`config.mk`:
```
export PLATFORM = asap7
export DESIGN_NAME = id_decode_queue
export DESIGN_NICKNAME = d
export VERILOG_FILES = /design/src/rtl/id_decode_queue.sv
export SDC_FILE = /design/constraint.sdc
export NUM_CORES = 1
export LEC_CHECK = 0
export ABC_AREA = 1
export BUFFER_PORTS_ARGS = -buffer_cell BUFx2_ASAP7_75t_R
export CAP_MARGIN = 15
export CORE_MARGIN = 1
export CORE_UTILIZATION = 50
export CORNER = WC
export CTS_BUF_LIST = BUFx2_ASAP7_75t_R
export DETAILED_ROUTE_END_ITERATION = 12
export GPL_ROUTABILITY_DRIVEN = 0
export PLACE_DENSITY = 0.75
export SLEW_MARGIN = 20
export SYNTH_ARGS = -nofsm -noshare
export SYNTH_HDL_FRONTEND = slang
export SYNTH_SLANG_ARGS = --single-unit
```
`constraint.sdc`:
```
# times in ps, capacitances in fF
create_clock -name clk -period 1290 [get_ports clk]
set_input_delay 387 -clock clk [delete_from_list [all_inputs] [get_ports clk]]
set_output_delay 387 -clock clk [all_outputs]
set_load 2 [all_outputs]
```
`src/rtl/id_decode_queue.sv`:
```
// Instruction queue between fetch and decode with combinational R/I/J decode of the head entry.
// Optional build macro ID_PERF_CNT_EN adds saturating per-type pop counters.
module id_decode_queue #(
    parameter int DEPTH      = 4,
    parameter int CNT_WIDTH  = 32,
    parameter int DELAY_SLOT = 1
) (
    input  logic                       clk,
    input  logic                       rst,
    input  logic                       flush,
    input  logic                       in_valid,
    output logic                       in_ready,
    input  logic [31:0]                in_addr,
    input  logic [31:0]                in_inst,
    output logic                       out_valid,
    input  logic                       out_ready,
    output logic [31:0]                out_addr,
    output logic [2:0]                 out_type,
    output logic [5:0]                 out_opcode,
    output logic [5:0]                 out_funct,
    output logic [4:0]                 out_shamt,
    output logic                       out_rd_en_1,
    output logic                       out_rd_en_2,
    output logic [4:0]                 out_rs,
    output logic [4:0]                 out_rt,
    output logic                       out_wr_en,
    output logic [4:0]                 out_wr_addr,
    output logic [31:0]                out_imm,
    output logic [31:0]                out_jtarget,
    output logic [31:0]                out_link,
    output logic [$clog2(DEPTH):0]     occupancy,
    output logic [CNT_WIDTH-1:0]       perf_r_cnt,
    output logic [CNT_WIDTH-1:0]       perf_i_cnt,
    output logic [CNT_WIDTH-1:0]       perf_j_cnt
);

    localparam int PTR_W = $clog2(DEPTH);
    localparam int OCC_W = PTR_W + 1;
    localparam logic [31:0] LINK_OFS = (DELAY_SLOT != 0) ? 32'd8 : 32'd4;

    localparam logic [5:0] OP_SPECIAL = 6'h00;
    localparam logic [5:0] OP_J       = 6'h02;
    localparam logic [5:0] OP_JAL     = 6'h03;
    localparam logic [5:0] FN_JR      = 6'h08;

    typedef enum logic [2:0] {
        TYPE_NONE = 3'b000,
        TYPE_R    = 3'b100,
        TYPE_I    = 3'b010,
        TYPE_J    = 3'b001
    } itype_e;

    logic [31:0]      addr_mem [DEPTH];
    logic [31:0]      inst_mem [DEPTH];
    logic [PTR_W-1:0] wr_ptr, rd_ptr;
    logic             push, pop;
    logic [31:0]      head_addr, head_inst, pc4;
    logic [5:0]       opcode;
    itype_e           head_type;

    assign in_ready  = (occupancy != OCC_W'(DEPTH));
    assign out_valid = (occupancy != '0);
    assign push      = in_valid & in_ready;
    assign pop       = out_valid & out_ready;

    // NOTE: storage carries no reset; occupancy alone decides which entries are visible.
    always_ff @(posedge clk) begin
        if (push) begin
            addr_mem[wr_ptr] <= in_addr;
            inst_mem[wr_ptr] <= in_inst;
        end
    end

    // NOTE: sequential state uses non-blocking assignments so every flop samples pre-edge values.
    always_ff @(posedge clk) begin
        if (rst || flush) begin
            wr_ptr    <= '0;
            rd_ptr    <= '0;
            occupancy <= '0;
        end else begin
            if (push) wr_ptr <= wr_ptr + 1'b1;
            if (pop)  rd_ptr <= rd_ptr + 1'b1;
            case ({push, pop})
                2'b10:   occupancy <= occupancy + 1'b1;
                2'b01:   occupancy <= occupancy - 1'b1;
                default: occupancy <= occupancy;
            endcase
        end
    end

    assign head_addr = addr_mem[rd_ptr];
    assign head_inst = inst_mem[rd_ptr];
    assign opcode    = head_inst[31:26];
    assign pc4       = head_addr + 32'd4;
    assign out_type  = head_type;
    assign out_addr  = out_valid ? head_addr : '0;

    // NOTE: every output gets a default first so no path through this block infers a latch.
    always_comb begin
        head_type   = TYPE_NONE;
        out_opcode  = '0;
        out_funct   = '0;
        out_shamt   = '0;
        out_rd_en_1 = 1'b0;
        out_rd_en_2 = 1'b0;
        out_rs      = '0;
        out_rt      = '0;
        out_wr_en   = 1'b0;
        out_wr_addr = '0;
        out_imm     = '0;
        out_jtarget = '0;
        out_link    = '0;
        if (out_valid) begin
            out_opcode = opcode;
            if (opcode == OP_SPECIAL) begin
                head_type   = TYPE_R;
                out_funct   = head_inst[5:0];
                out_shamt   = head_inst[10:6];
                out_rd_en_1 = 1'b1;
                out_rd_en_2 = 1'b1;
                out_rs      = head_inst[25:21];
                out_rt      = head_inst[20:16];
                if (head_inst[5:0] != FN_JR) begin
                    out_wr_en   = 1'b1;
                    out_wr_addr = head_inst[15:11];
                end
            end else if (opcode == OP_J || opcode == OP_JAL) begin
                head_type   = TYPE_J;
                out_jtarget = (pc4 & 32'hF000_0000) | {4'b0, head_inst[25:0], 2'b00};
                if (opcode == OP_JAL) begin
                    out_wr_en   = 1'b1;
                    out_wr_addr = 5'd31;
                    out_link    = head_addr + LINK_OFS;
                end
            end else begin
                head_type   = TYPE_I;
                out_rd_en_1 = 1'b1;
                out_rs      = head_inst[25:21];
                // Branches and stores also consume rt as a source.
                if (opcode inside {6'h04, 6'h05, [6'h28:6'h2B]}) begin
                    out_rd_en_2 = 1'b1;
                    out_rt      = head_inst[20:16];
                end
                if (opcode inside {[6'h08:6'h0F], [6'h20:6'h25]}) begin
                    out_wr_en   = 1'b1;
                    out_wr_addr = head_inst[20:16];
                end
                if (opcode inside {[6'h0C:6'h0F]})
                    out_imm = {16'h0000, head_inst[15:0]};
                else
                    out_imm = {{16{head_inst[15]}}, head_inst[15:0]};
            end
        end
    end

`ifdef ID_PERF_CNT_EN
    // A pop in a flush cycle is discarded, so it is not counted.
    always_ff @(posedge clk) begin
        if (rst) begin
            perf_r_cnt <= '0;
            perf_i_cnt <= '0;
            perf_j_cnt <= '0;
        end else if (pop && !flush) begin
            if (head_type == TYPE_R && perf_r_cnt != '1) perf_r_cnt <= perf_r_cnt + 1'b1;
            if (head_type == TYPE_I && perf_i_cnt != '1) perf_i_cnt <= perf_i_cnt + 1'b1;
            if (head_type == TYPE_J && perf_j_cnt != '1) perf_j_cnt <= perf_j_cnt + 1'b1;
        end
    end
`else
    assign perf_r_cnt = '0;
    assign perf_i_cnt = '0;
    assign perf_j_cnt = '0;
`endif

endmodule

```
-- Word level (Yosys, flattened, before mapping)
Memory sizes are Yosys's and may differ from the RTL's. A register that Yosys moved wholly into a read port is not among the register bits.
Cells that the tools add are included.
- multiply operators: 0
- shift-type cells: 0
- div/mod/pow operators: 0
- reduce and logical (&&, ||, !) cells: 11
- equal/unequal tests: 8
- $lt $le $gt $ge: 7
- $add $sub $neg: 6
- bitwise operators: 3
- multiplexer cells: 53
- operators with widths (kind ; count):
    32-bit two-way mux ; 12
    5-bit two-way mux ; 15
    32-bit by 3-bit adder with 32-bit output (second input constant) ; 1
    32-bit by 4-bit adder with 32-bit output (second input constant) ; 1
    32-bit by 28-bit bitwise OR with 32-bit output ; 1
    6-bit two-way mux ; 3
    1-bit two-way mux ; 15
    6-bit by 2-bit == test with 1-bit output (second input constant) ; 2
    6-bit by 3-bit == test with 1-bit output (second input constant) ; 2
    6-bit by 4-bit greater-or-equal comparator with 1-bit output (second input constant) ; 2
    6-bit greater-or-equal comparator (second input constant) ; 2
    6-bit less-or-equal comparator (second input constant) ; 2
    2-bit two-way mux ; 5
    6-bit by 4-bit less-or-equal comparator with 1-bit output (second input constant) ; 1
    6-bit zero test ; 1
    3-bit two-way mux ; 2
    6-bit by 4-bit != test with 1-bit output (second input constant) ; 1
    3-bit case mux with 2 select lines ; 1
    3-bit nonzero test ; 2
    2-bit by 1-bit adder with 2-bit output (second input constant) ; 2
    1-bit logical AND ; 4
    2-bit nonzero test ; 2
    3-bit by 1-bit adder with 3-bit output (second input constant) ; 1
    3-bit != test (second input constant) ; 1
    5 further kinds ; 7
- input port bits: 69
- memories: 2
- memory bits (writable): 256
- memory bits (read-only): 0
- bits in latches: 0
- flip-flop bits (word level): 7
- memory list (name ; depth ; bits a word ; rd ports ; clocked after Yosys merged registers in ; write ports ; RTL line ; source):
    addr_mem ; 4 ; 32 ; 1 ; 1 ; 1 ; 53 ; logic [31:0] addr_mem [DEPTH];
    inst_mem ; 4 ; 32 ; 1 ; 1 ; 1 ; 54 ; logic [31:0] inst_mem [DEPTH];

-- Depth between registers and ports, before layout
Gate-level depths: netlist of run 1.
- word-level depth: 7
- mapped depth: 14

-- Worst setup path before layout of run 1
Ideal clock, no wire load.
- kind: reg2out
- start: register (tool-made name)
- end: output port out_imm[17]
- path buffers: 3
- cell stages (with the launch flop): 11
- path slack: 291.4 ps
- arrival: 611.6 ps
- cell sequence: DFFHQNx1 -> INVx4 -> BUFx6f -> AO21x1 -> OAI22x1 -> NOR2x2 -> AND3x1 -> BUFx3 -> INVx1 -> AND4x1 -> BUFx2
- RTL lines (element ; RTL line ; source):
    to (decl) ; 28 ; output logic [31:0] out_imm,

==> results of run 1 <==
-- worst max-delay path: stages, from the launching register on --
cell and delay (ps):
DFFHQNx3 164, INVx13 55, NOR2x1 34, NOR2x1 23, NOR2x1 45, NAND2x1 59, NOR2x1 61, NAND2x2 65
NOR3x2 59, XOR2x2 63, NOR2x1 14, BUFx2 39
-- per-stage QoR --
step	setup WS [ps]	area (sq um)	power (W)	instances	utilization
floorplan	291	218	0.000396	1879	-
global placement	138	224	0.000410	2068	0.530
detailed placement	125	224	0.000411	2068	0.530
CTS	7.46	231	0.000521	2155	0.545
global route	4.25	232	0.000538	2160	0.548
finish	56.6	232	0.000521	2160	0.548
-- power groups by stage --
stage          registers (W)  clock network [W]  logic [W]
3_5_place_dp        0.000282                  0   0.000130
2_1_floorplan       0.000279                  0   0.000117
4_1_cts             0.000274           0.000116   0.000131
3_3_place_gp        0.000281                  0   0.000128
5_1_grt             0.000276           0.000123   0.000139
6_report            0.000274           0.000115   0.000132
-- routing by layer --
metal	GRT usage	up-vias
M1	-	5978
M2	0.236	7724
M3	0.210	837
M4	0.0410	231
M5	0.0299	0
M6	0	0
M7	0	-
-- synth_stat cells --
cell	n	area share
NOR3x1	7	0.0053
OA22x2	16	0.011
NAND3x1	14	0.011
AND5x1	1	0.00055
OR2x2	2	0.00082
BUFx6f	10	0.0068
TIELOx1	1	0.00020
NOR2x2	10	0.0068
AND2x2	92	0.038
INVx1	53	0.011
BUFx2	199	0.068
AO21x1	349	0.14
AOI21x1	29	0.016
AND3x1	31	0.013
INVx4	2	0.00082
DFFHQNx1	265	0.36
NAND2x2	2	0.0014
AND4x1	1	0.00048
OR3x1	5	0.0020
XOR2x2	2	0.0015
NOR3x2	1	0.0014
BUFx3	9	0.0037
OAI22x1	12	0.0082
BUFx4f	5	0.0027
AO31x2	1	0.0011
NOR2x1	488	0.20
NAND2x1	72	0.030
OAI21x1	90	0.049
OA21x2	10	0.0048
INVx2	3	0.00082
-- worst min-delay path by stage --
| stage | endpoint | slack [ps] | cells after the start | from |
|---|---|---|---|---|
| global placement | inst_mem[3][25] | 105 | 2 | inst_mem[3][25] |
| CTS | inst_mem[3][10] | 105 | 2 | inst_mem[3][10] |
| floorplan | register | 98 | 2 | rd_ptr[1] |
| detailed placement | inst_mem[3][9] | 105 | 2 | inst_mem[3][9] |
| finish | register | 103 | 2 | rd_ptr[1] |
| global route | register | 108 | 2 | rd_ptr[1] |
-- registers in the layout, indices dropped and copies added (netlist names), named ones only --
name / count
addr_mem: 128
inst_mem: 128
occupancy: 3
rd_ptr: 2
wr_ptr: 2
-- final cells by class --
| type | instances | area share |
|---|---|---|
| clock buffer | 77 | 0.0242 |
| clock inverter | 8 | 0.00201 |
| inverter | 58 | 0.0123 |
| multi-input combinational | 1235 | 0.500 |
| sequential | 265 | 0.333 |
| tap | 152 | 0.0191 |
| tie | 98 | 0.0185 |
| timing repair buffer | 266 | 0.0897 |
| timing repair inverter | 1 | 0.000503 |
-- logic make-up (layout without fill, tap and decap cells) --
| kind of cell | count (synthesis) | after routing | share of synthesized area |
|---|---|---|---|
| other cells | 1 | 98 | 0.000205 |
| flops | 265 | 265 | 0.362 |
| compound gates | 507 | 507 | 0.233 |
| simple gates | 726 | 726 | 0.309 |
| xor+xnor | 2 | 2 | 0.00150 |
| buf+inv | 281 | 410 | 0.0937 |
-- timing repair --
action | in CTS | in global routing
cloned | 0 | 1
endpoints found under the setup margin | 28 | 44
pin swaps | 1 | 0
resized for setup | 1 | 10
setup buffers | 2 | 0
==> metrics.cfg, run 1 <==
[detailed_routing]
wl_per_cell_um = 2.15
wl_m3_um = 2140
top_layer_used = M5
first_pass_iters = 4
dr_total_vias = 14770
drtIter0Drc = 271
viasPerCell = 6.84
wl_m2_um = 1760
wl_m4_um = 514
wl_um = 4640
route.detailed.drc = 0
antenna_left = 0

[global_route]
grt_pass1_wl_um = 7090
first_global_vias = 13984
grt_usage = 0.106
overflow = 0
grt_start_max_net_pins = 80

[clock_tree]
cts-root-buf = BUFx2
clkTransAtPathRegs_ps = 36
cts_hold_buf = 0
cts.sinks = 265
cts-buffers-inserted = 47
htree_levels = 2
cts_tree = done
clock_latency_ps = 147
clk_path_buf_depth = 3

[floorplanning]
core_sq_um = 423
initial_core_util = 0.504
io-pin-count = 336
die_w_um = 22.7
core.rowCount = 76
die_y_um = 22.7
dieArea_sq_um = 513

[timing]
tightest_slew_ps = 229
fin_crit_ps = 1233
rsz0062_at_grt = no
report.final.slew_viol_count = 0
fin_crit_sh = 0.956
finalHoldViolCount = 0
relSlewSlack = 0.284
setup_tns_ps = 0
fmax_mhz = 811
setup_viol = 0
fin_skew_ps = 15.7
hold_ws_ps = 103

[cells_and_area]
antennaDiodeCount = 0
area_delta_synth_final_pct = 8.72
multi_input_area_sq_um = 116
fillers = 2275
layout_commonest_cell = NOR2x1
layout_common_cells = NOR2x1, AO21x1, BUFx2
register_area_sq_um = 77.3
drive_gt1_frac = 0.248
nets = 2041

[pwr]
p_leak_nw = 2820
clock_power_share = 0.220
sequentialPowerShare = 0.527
comb_power_share = 0.253
sw_frac_of_total = 0.305
p_per_area_nw_per_um2 = 2240
ir_worst_vdd_mv = 0.621
p_int_w = 0.000359
p_switching_w = 0.000159

[synth]
yosys_warnings = 1
synth_cell_types = 30
synth_area_sq_um = 213
syn_inst = 1782
synth.yosys.seq_area_share = 0.362
postSynthAreaPerCell_sq_um = 0.120
ys_ff_latch = 265

[setup_path]
end_kind = output pin
reg2reg_depth = 8
worstPathArrival_ps = 846
crit_fanout = 40
setup.worst_path.class = reg2out
regToRegStartpoint = occupancy[0]
endpoint = out_link[21]
reg2reg_slack_ps = 676
required_ps = 903
startpoint_type = register
reg2reg_to = addr_mem[3][15]

[place]
hpwl_um = 3320
io_buffers = 237

[run_status]
outcome = finished, final reports clean

[run]
maxCapViolations = 0

[min_path]
hp-class = reg2reg

Note: power is estimated with default switching activity, not from simulation.
==> inputs of run 2 (changes only) <==
ABC_AREA = unset   (was 1)
==> metrics.cfg, run 2 <==
[cells_and_area]
nets = 1974  ; was 2041
antennaDiodeCount = 0  ; unchanged
area_delta_synth_final_pct = 7.48  ; was 8.72%
drive_gt1_frac = 0.332  ; was 0.248
layout_commonest_cell = NOR2x1  ; unchanged
layout_common_cells = NOR2x1, BUFx2, AO21x1  ; was NOR2x1, AO21x1, BUFx2
top_regs = addr_mem (128), inst_mem (128), occupancy (3)  ; unchanged

[setup_path]
cp.depth = 8  ; was 11
end_kind = output pin  ; unchanged
endpoint = out_jtarget[29]  ; was out_link[21]
cp_slowest_cell = DFFHQNx3  ; unchanged
worstPathArrival_ps = 862  ; was 846 ps
required_ps = 903  ; about the same
reg2reg_to = inst_mem[1][3]  ; was addr_mem[3][15]
setup.worst_path.class = reg2out  ; unchanged
cp_slowest_stage_delay_ps = 148  ; was 164 ps
reg2reg_depth = 7  ; was 8
crit_family = compound AO/OA/AOI/OAI gates  ; was simple AND/OR/NAND/NOR gates
cpMostUsedCell = OA211x2  ; was NOR2x1
regToRegStartpoint = occupancy[1]  ; was occupancy[0]
crit_fanout = 22  ; was 40
path_buf_inv = 2  ; unchanged
reg2reg_slack_ps = 703  ; was 676 ps
startpoint_type = register  ; unchanged
crit_chain = BUFx3 -> OA211x2 -> OA222x2 -> OA211x2 -> AND3x1 -> NAND3x1 -> AOI211x1 -> BUFx2  ; was INVx13 -> NOR2x1 -> NOR2x1 -> NOR2x1 -> NAND2x1 -> NOR2x1 -> NAND2x2 -> NOR3x2 -> XOR2x2 -> NOR2x1 -> BUFx2

[synth]
ys_ff_latch = 265  ; unchanged
synthTopCellsByArea = DFFHQNx1, NOR2x1, AO21x1, BUFx2, OA211x2  ; was DFFHQNx1, NOR2x1, AO21x1, BUFx2, OAI21x1
synth.top_cell.area_share = 0.372  ; was 0.362
yosys.area.top_type = DFFHQNx1  ; unchanged
synth.most_common_cell = NOR2x1  ; unchanged
synth_common_cells = NOR2x1, AO21x1, DFFHQNx1  ; unchanged
synth_flop_cell = DFFHQNx1  ; unchanged
yosys_warnings = 1  ; unchanged
synth_cell_types = 39  ; was 30
synth.yosys.seq_area_share = 0.372  ; was 0.362
synthArstFlopShare = 0  ; unchanged
syn_inst = 1737  ; was 1782
postSynthAreaPerCell_sq_um = 0.120  ; about the same
synth_area_sq_um = 208  ; was 213 sq um

[detailed_routing]
first_pass_iters = 4  ; unchanged
viasPerCell = 7.00  ; was 6.84
wl_m2_um = 1700  ; was 1760 um
route.detailed.drc = 0  ; unchanged
drtIter0Drc = 314  ; was 271
antenna_left = 0  ; unchanged
wl_m4_um = 465  ; was 514 um
wl_m3_um = 2030  ; was 2140 um
dr_total_vias = 14594  ; was 14770
wl_per_cell_um = 2.14  ; was 2.15 um
wl_um = 4470  ; was 4640 um

[timing]
fin_crit_ps = 1249  ; was 1233 ps
fin_crit_sh = 0.968  ; was 0.956
relSlewSlack = 0.230  ; was 0.284
report.final.slew_viol_count = 0  ; unchanged
tightest_slew_ps = 246  ; was 229 ps
setup_tns_ps = 0  ; unchanged
finalHoldViolCount = 0  ; unchanged
fmax_mhz = 801  ; was 811 MHz
fin_skew_ps = 15.5  ; was 15.7 ps
rsz0062_at_grt = no  ; unchanged
setup_viol = 0  ; unchanged

[floorplanning]
initial_core_util = 0.505  ; was 0.504
io-pin-count = 336  ; unchanged
die_y_um = 22.4  ; was 22.7 um
core.rowCount = 75  ; was 76
die_w_um = 22.4  ; was 22.7 um
dieArea_sq_um = 501  ; was 513 sq um
core_sq_um = 411  ; was 423 sq um

[clock_tree]
clock_latency_ps = 158  ; was 147 ps
cts-buffers-inserted = 48  ; was 47
clkTransAtPathRegs_ps = 41  ; was 36 ps
clk_path_buf_depth = 3  ; unchanged
cts_tree = done  ; unchanged
htree_levels = 2  ; unchanged
cts-root-buf = BUFx2  ; unchanged
cts.sinks = 265  ; unchanged

[run]
maxCapViolations = 0  ; unchanged

[global_route]
grt_start_max_net_pins = 84  ; was 80
grt_usage = 0.105  ; was 0.106
grt_pass1_wl_um = 6870  ; was 7090 um
overflow = 0  ; unchanged
first_global_vias = 13627  ; was 13984

[pwr]
ir_worst_vdd_mv = 0.760  ; was 0.621 mV
p_leak_nw = 2770  ; was 2820 nW
p_per_area_nw_per_um2 = 2350  ; was 2240 nW/um^2
total_power_w = 0.000524  ; was 0.000521 W

[place]
io_buffers = 237  ; unchanged
hpwl_um = 3060  ; was 3320 um

[run_status]
outcome = finished, final reports clean  ; unchanged

[min_path]
min_delay_path_depth = 2  ; unchanged
hp-class = reg2reg  ; unchanged

run 2: changes by cell type after synthesis, moves of 12 or more:
cell and change:
OAI22x1 -12, OAI21x1 -63, OR2x2 +48, BUFx2 +13, AO21x1 -43, OA211x2 +92, OA22x2 -15, INVx1 +52
NAND2x1 +28, NOR2x1 -172, AOI21x1 -21
run 2: worst reg2reg max path: cells and delay by family, from the launching register on:
kind	cells	stage delay [ps]
AOI/OAI and AO/OA	1	40
buffers and inverters	1	138
DFF	1	113
and+or+nand+nor	5	282
run 2: layer usage:
| metal | vias to the layer above | GRT usage | part of all wire |
|---|---|---|---|
| M5 | 4 | 0.0417 | 0.062 |
| M4 | 263 | 0.0354 | 0.10 |
| M7 | - | 0 | 0 |
| M2 | 7640 | 0.235 | 0.38 |
| M6 | 0 | 0 | 0 |
| M3 | 871 | 0.202 | 0.45 |
| M1 | 5816 | - | - |
run 2: layout make-up:
cell class / count / area (sq um)
fill: 2270 / 188
multi-input combinational: 1126 / 107
sequential: 265 / 77.3
timing repair buffer: 259 / 19.6
clock buffer: 68 / 4.96
inverter: 107 / 4.81
tap: 150 / 4.37
tie: 98 / 4.29
clock inverter: 12 / 0.729
run 2: report_power, final:
group          leakage (nW)  switching (W)  internal (W)  total, W
clock network          73.3      0.0000688     0.0000425  0.000111
logic                  1860      0.0000574     0.0000726  0.000132
registers               837      0.0000277      0.000252  0.000281
run 2: worst min-delay path by stage:
stage	end	from	slack, ps
finish	register	rd_ptr[1]	99
global route	register	rd_ptr[1]	105
CTS	register	rd_ptr[1]	100
detailed placement	rd_ptr[1]	rd_ptr[1]	102
global placement	rd_ptr[1]	rd_ptr[1]	100
floorplan	register	rd_ptr[1]	98
run 2: cell families after synthesis:
kind of cell	count (synthesis)	synth area share
AND/OR/NAND/NOR	635	0.272
AO/OA/AOI/OAI	476	0.232
buffers and inverters	345	0.112
flip-flops	265	0.372
XOR/XNOR	15	0.0116
other	1	0.000211
run 2: what timing repair did:
action / CTS / global route
resized for setup: 3 / 1
hold buffers: 0 / 0
endpoints found under the setup margin: 20 / 38
setup buffers: 1 / 2
run 2: stage by stage:
stage | setup slack [ps] | utilization | hold WS, ps | cells | instance area, sq um
after global routing | 0.154 | 0.543 | 105 | 2085 | 223
after CTS | 14.5 | 0.542 | 100 | 2083 | 223
after floorplan | 323 | - | 97.6 | 1834 | 212
after detailed placement | 166 | 0.527 | 102 | 2002 | 217
after global placement | 170 | 0.527 | 100 | 2002 | 217
final | 40.8 | 0.543 | 99.4 | 2085 | 223
==> inputs of run 3 (changes only) <==
CORE_ASPECT_RATIO = 1.1   (was unset)
PLACE_DENSITY = 0.78   (was 0.75)
==> metrics.cfg, run 3 (synthesis results as in run 2) <==
[detailed_routing]
drtIter0Drc = 247  ; was 314
first_pass_iters = 4  ; unchanged
viasPerCell = 6.91  ; was 7.00
dr_total_vias = 14492  ; was 14594
wl_per_cell_um = 2.19  ; was 2.14 um
antenna_left = 0  ; unchanged
wl_um = 4590  ; was 4470 um
route.detailed.drc = 0  ; unchanged

[timing]
setup_viol = 0  ; unchanged
worst_slack_ps = 45.3  ; was 40.8 ps
fin_crit_ps = 1245  ; was 1249 ps
fin_crit_sh = 0.965  ; was 0.968
relSlewSlack = 0.262  ; was 0.230
fin_skew_ps = 17.7  ; was 15.5 ps
rsz0062_at_grt = yes  ; was no
report.final.slew_viol_count = 0  ; unchanged
fmax_mhz = 803  ; was 801 MHz
finalHoldViolCount = 0  ; unchanged
tightest_slew_ps = 236  ; was 246 ps

[floorplanning]
die_w_um = 21.4  ; was 22.4 um
die_y_um = 23.4  ; was 22.4 um
dieArea_sq_um = 501  ; about the same
core_sq_um = 408  ; was 411 sq um
initial_core_util = 0.508  ; was 0.505
core.rowCount = 78  ; was 75
io-pin-count = 336  ; unchanged

[setup_path]
setup.worst_path.class = reg2out  ; unchanged
worstPathArrival_ps = 858  ; was 862 ps
regToRegStartpoint = occupancy[1]  ; unchanged
reg2reg_slack_ps = 761  ; was 703 ps
path_buf_inv = 2  ; unchanged
crit_chain = BUFx6f -> NAND2x1 -> OA211x2 -> OA222x2 -> OA211x2 -> NAND2x1 -> XNOR2x2 -> AND2x2 -> BUFx2  ; was BUFx3 -> OA211x2 -> OA222x2 -> OA211x2 -> AND3x1 -> NAND3x1 -> AOI211x1 -> BUFx2
reg2reg_depth = 9  ; was 7
required_ps = 903  ; about the same
crit_fanout = 60  ; was 22
cp_slowest_stage_delay_ps = 146  ; was 148 ps
reg2reg_to = addr_mem[2][22]  ; was inst_mem[1][3]
crit_family = compound AO/OA/AOI/OAI gates  ; unchanged
cp_slowest_cell = DFFHQNx3  ; unchanged
startpoint_type = register  ; unchanged
end_kind = output pin  ; unchanged

[cells_and_area]
antennaDiodeCount = 0  ; unchanged
nets = 1979  ; was 1974
top_regs = addr_mem (128), inst_mem (128), occupancy (3)  ; unchanged
drive_gt1_frac = 0.335  ; was 0.332
fin_util = 0.550  ; was 0.543
layout_commonest_cell = BUFx2  ; was NOR2x1
layout_common_cells = BUFx2, NOR2x1, AO21x1  ; was NOR2x1, BUFx2, AO21x1
area_delta_synth_final_pct = 8.21  ; was 7.48%

[pwr]
total_power_w = 0.000527  ; was 0.000524 W
ir_worst_vdd_mv = 0.650  ; was 0.760 mV
p_per_area_nw_per_um2 = 2350  ; about the same
p_leak_nw = 2830  ; was 2770 nW

[clock_tree]
cts.sinks = 265  ; unchanged
htree_levels = 2  ; unchanged
clk_path_buf_depth = 3  ; unchanged
clkTransAtPathRegs_ps = 40  ; was 41 ps
cts-root-buf = BUFx2  ; unchanged
clock_latency_ps = 158  ; about the same
cts_tree = done  ; unchanged
cts-buffers-inserted = 48  ; unchanged

[global_route]
first_global_vias = 13891  ; was 13627
overflow = 0  ; unchanged
grt_usage = 0.107  ; was 0.105
grt_pass1_wl_um = 7040  ; was 6870 um
grt_start_max_net_pins = 88  ; was 84

[min_path]
min_delay_path_depth = 2  ; unchanged
worstHoldStart = rd_ptr[1]  ; unchanged
hp-class = reg2reg  ; unchanged

[place]
post-place-ws_ps = 175  ; was 166 ps
hpwl_um = 3180  ; was 3060 um
io_buffers = 237  ; unchanged

[run_status]
outcome = finished, final reports clean  ; unchanged

[run]
maxCapViolations = 0  ; unchanged

run 3: layout make-up:
class,instances,area [sq um]
Clock inverter,7,0.408
Clock buffer,75,5.47
Timing Repair Buffer,264,20.8
Tie cell,98,4.29
Multi-Input combinational cell,1126,107
Tap cell,156,4.55
Inverter,107,4.80
Fill cell,2159,184
Sequential cell,265,77.3
run 3: how the worst max path moves through the flow:
stage / startpoint / to / slack (ps) / cells after the start
after detailed placement: register / out_link[18] / 175 / 9
after floorplan: register / out_imm[17] / 323 / 11
after global routing: register / out_link[18] / -5 / 9
final: register / out_link[18] / 45 / 9
after global placement: register / out_link[27] / 180 / 7
after CTS: register / out_rt[2] / 4 / 9
run 3: repair_timing:
item | in CTS | in global routing
endpoints found under the setup margin | 4 | 21
setup buffers | 1 | 1
resized for setup | 1 | 6
hold buffers | 0 | 0
hold endpoints to repair | 0 | 0
pin swaps | 0 | 0
run 3: through the flow:
stage / instances / hold slack [ps] / setup TNS (ps) / cell area [sq um]
after floorplan: 1834 / 97.6 / 0 / 212
after global placement: 2008 / 103 / 0 / 217
after detailed placement: 2010 / 105 / 0 / 217
after CTS: 2093 / 94.4 / 0 / 223
after global routing: 2098 / 103 / -4.64 / 225
final: 2098 / 91.0 / 0 / 225
run 3: where the power goes:
group	total, W	switching (W)	internal, W
sequential	0.000281	0.0000277	0.000252
clock	0.000113	0.0000677	0.0000455
combinational	0.000133	0.0000579	0.0000730
total	0.000527	0.000153	0.000371
run 3: worst register-to-register path: cells and delay by family (launching register included):
| kind | cells | stage delay [ps] |
|---|---|---|
| buf+inv | 3 | 158 |
| flops | 1 | 112 |
| compound gates | 1 | 35 |
| simple gates | 5 | 210 |
run 3: routing by layer:
layer | share of wire | GRT usage | routed length, um
M2 | 0.37 | 0.235 | 1700
M3 | 0.45 | 0.212 | 2090
M4 | 0.13 | 0.0457 | 579
M5 | 0.048 | 0.0346 | 221
M6 | 0 | 0 | 0
M7 | 0 | 0 | 0
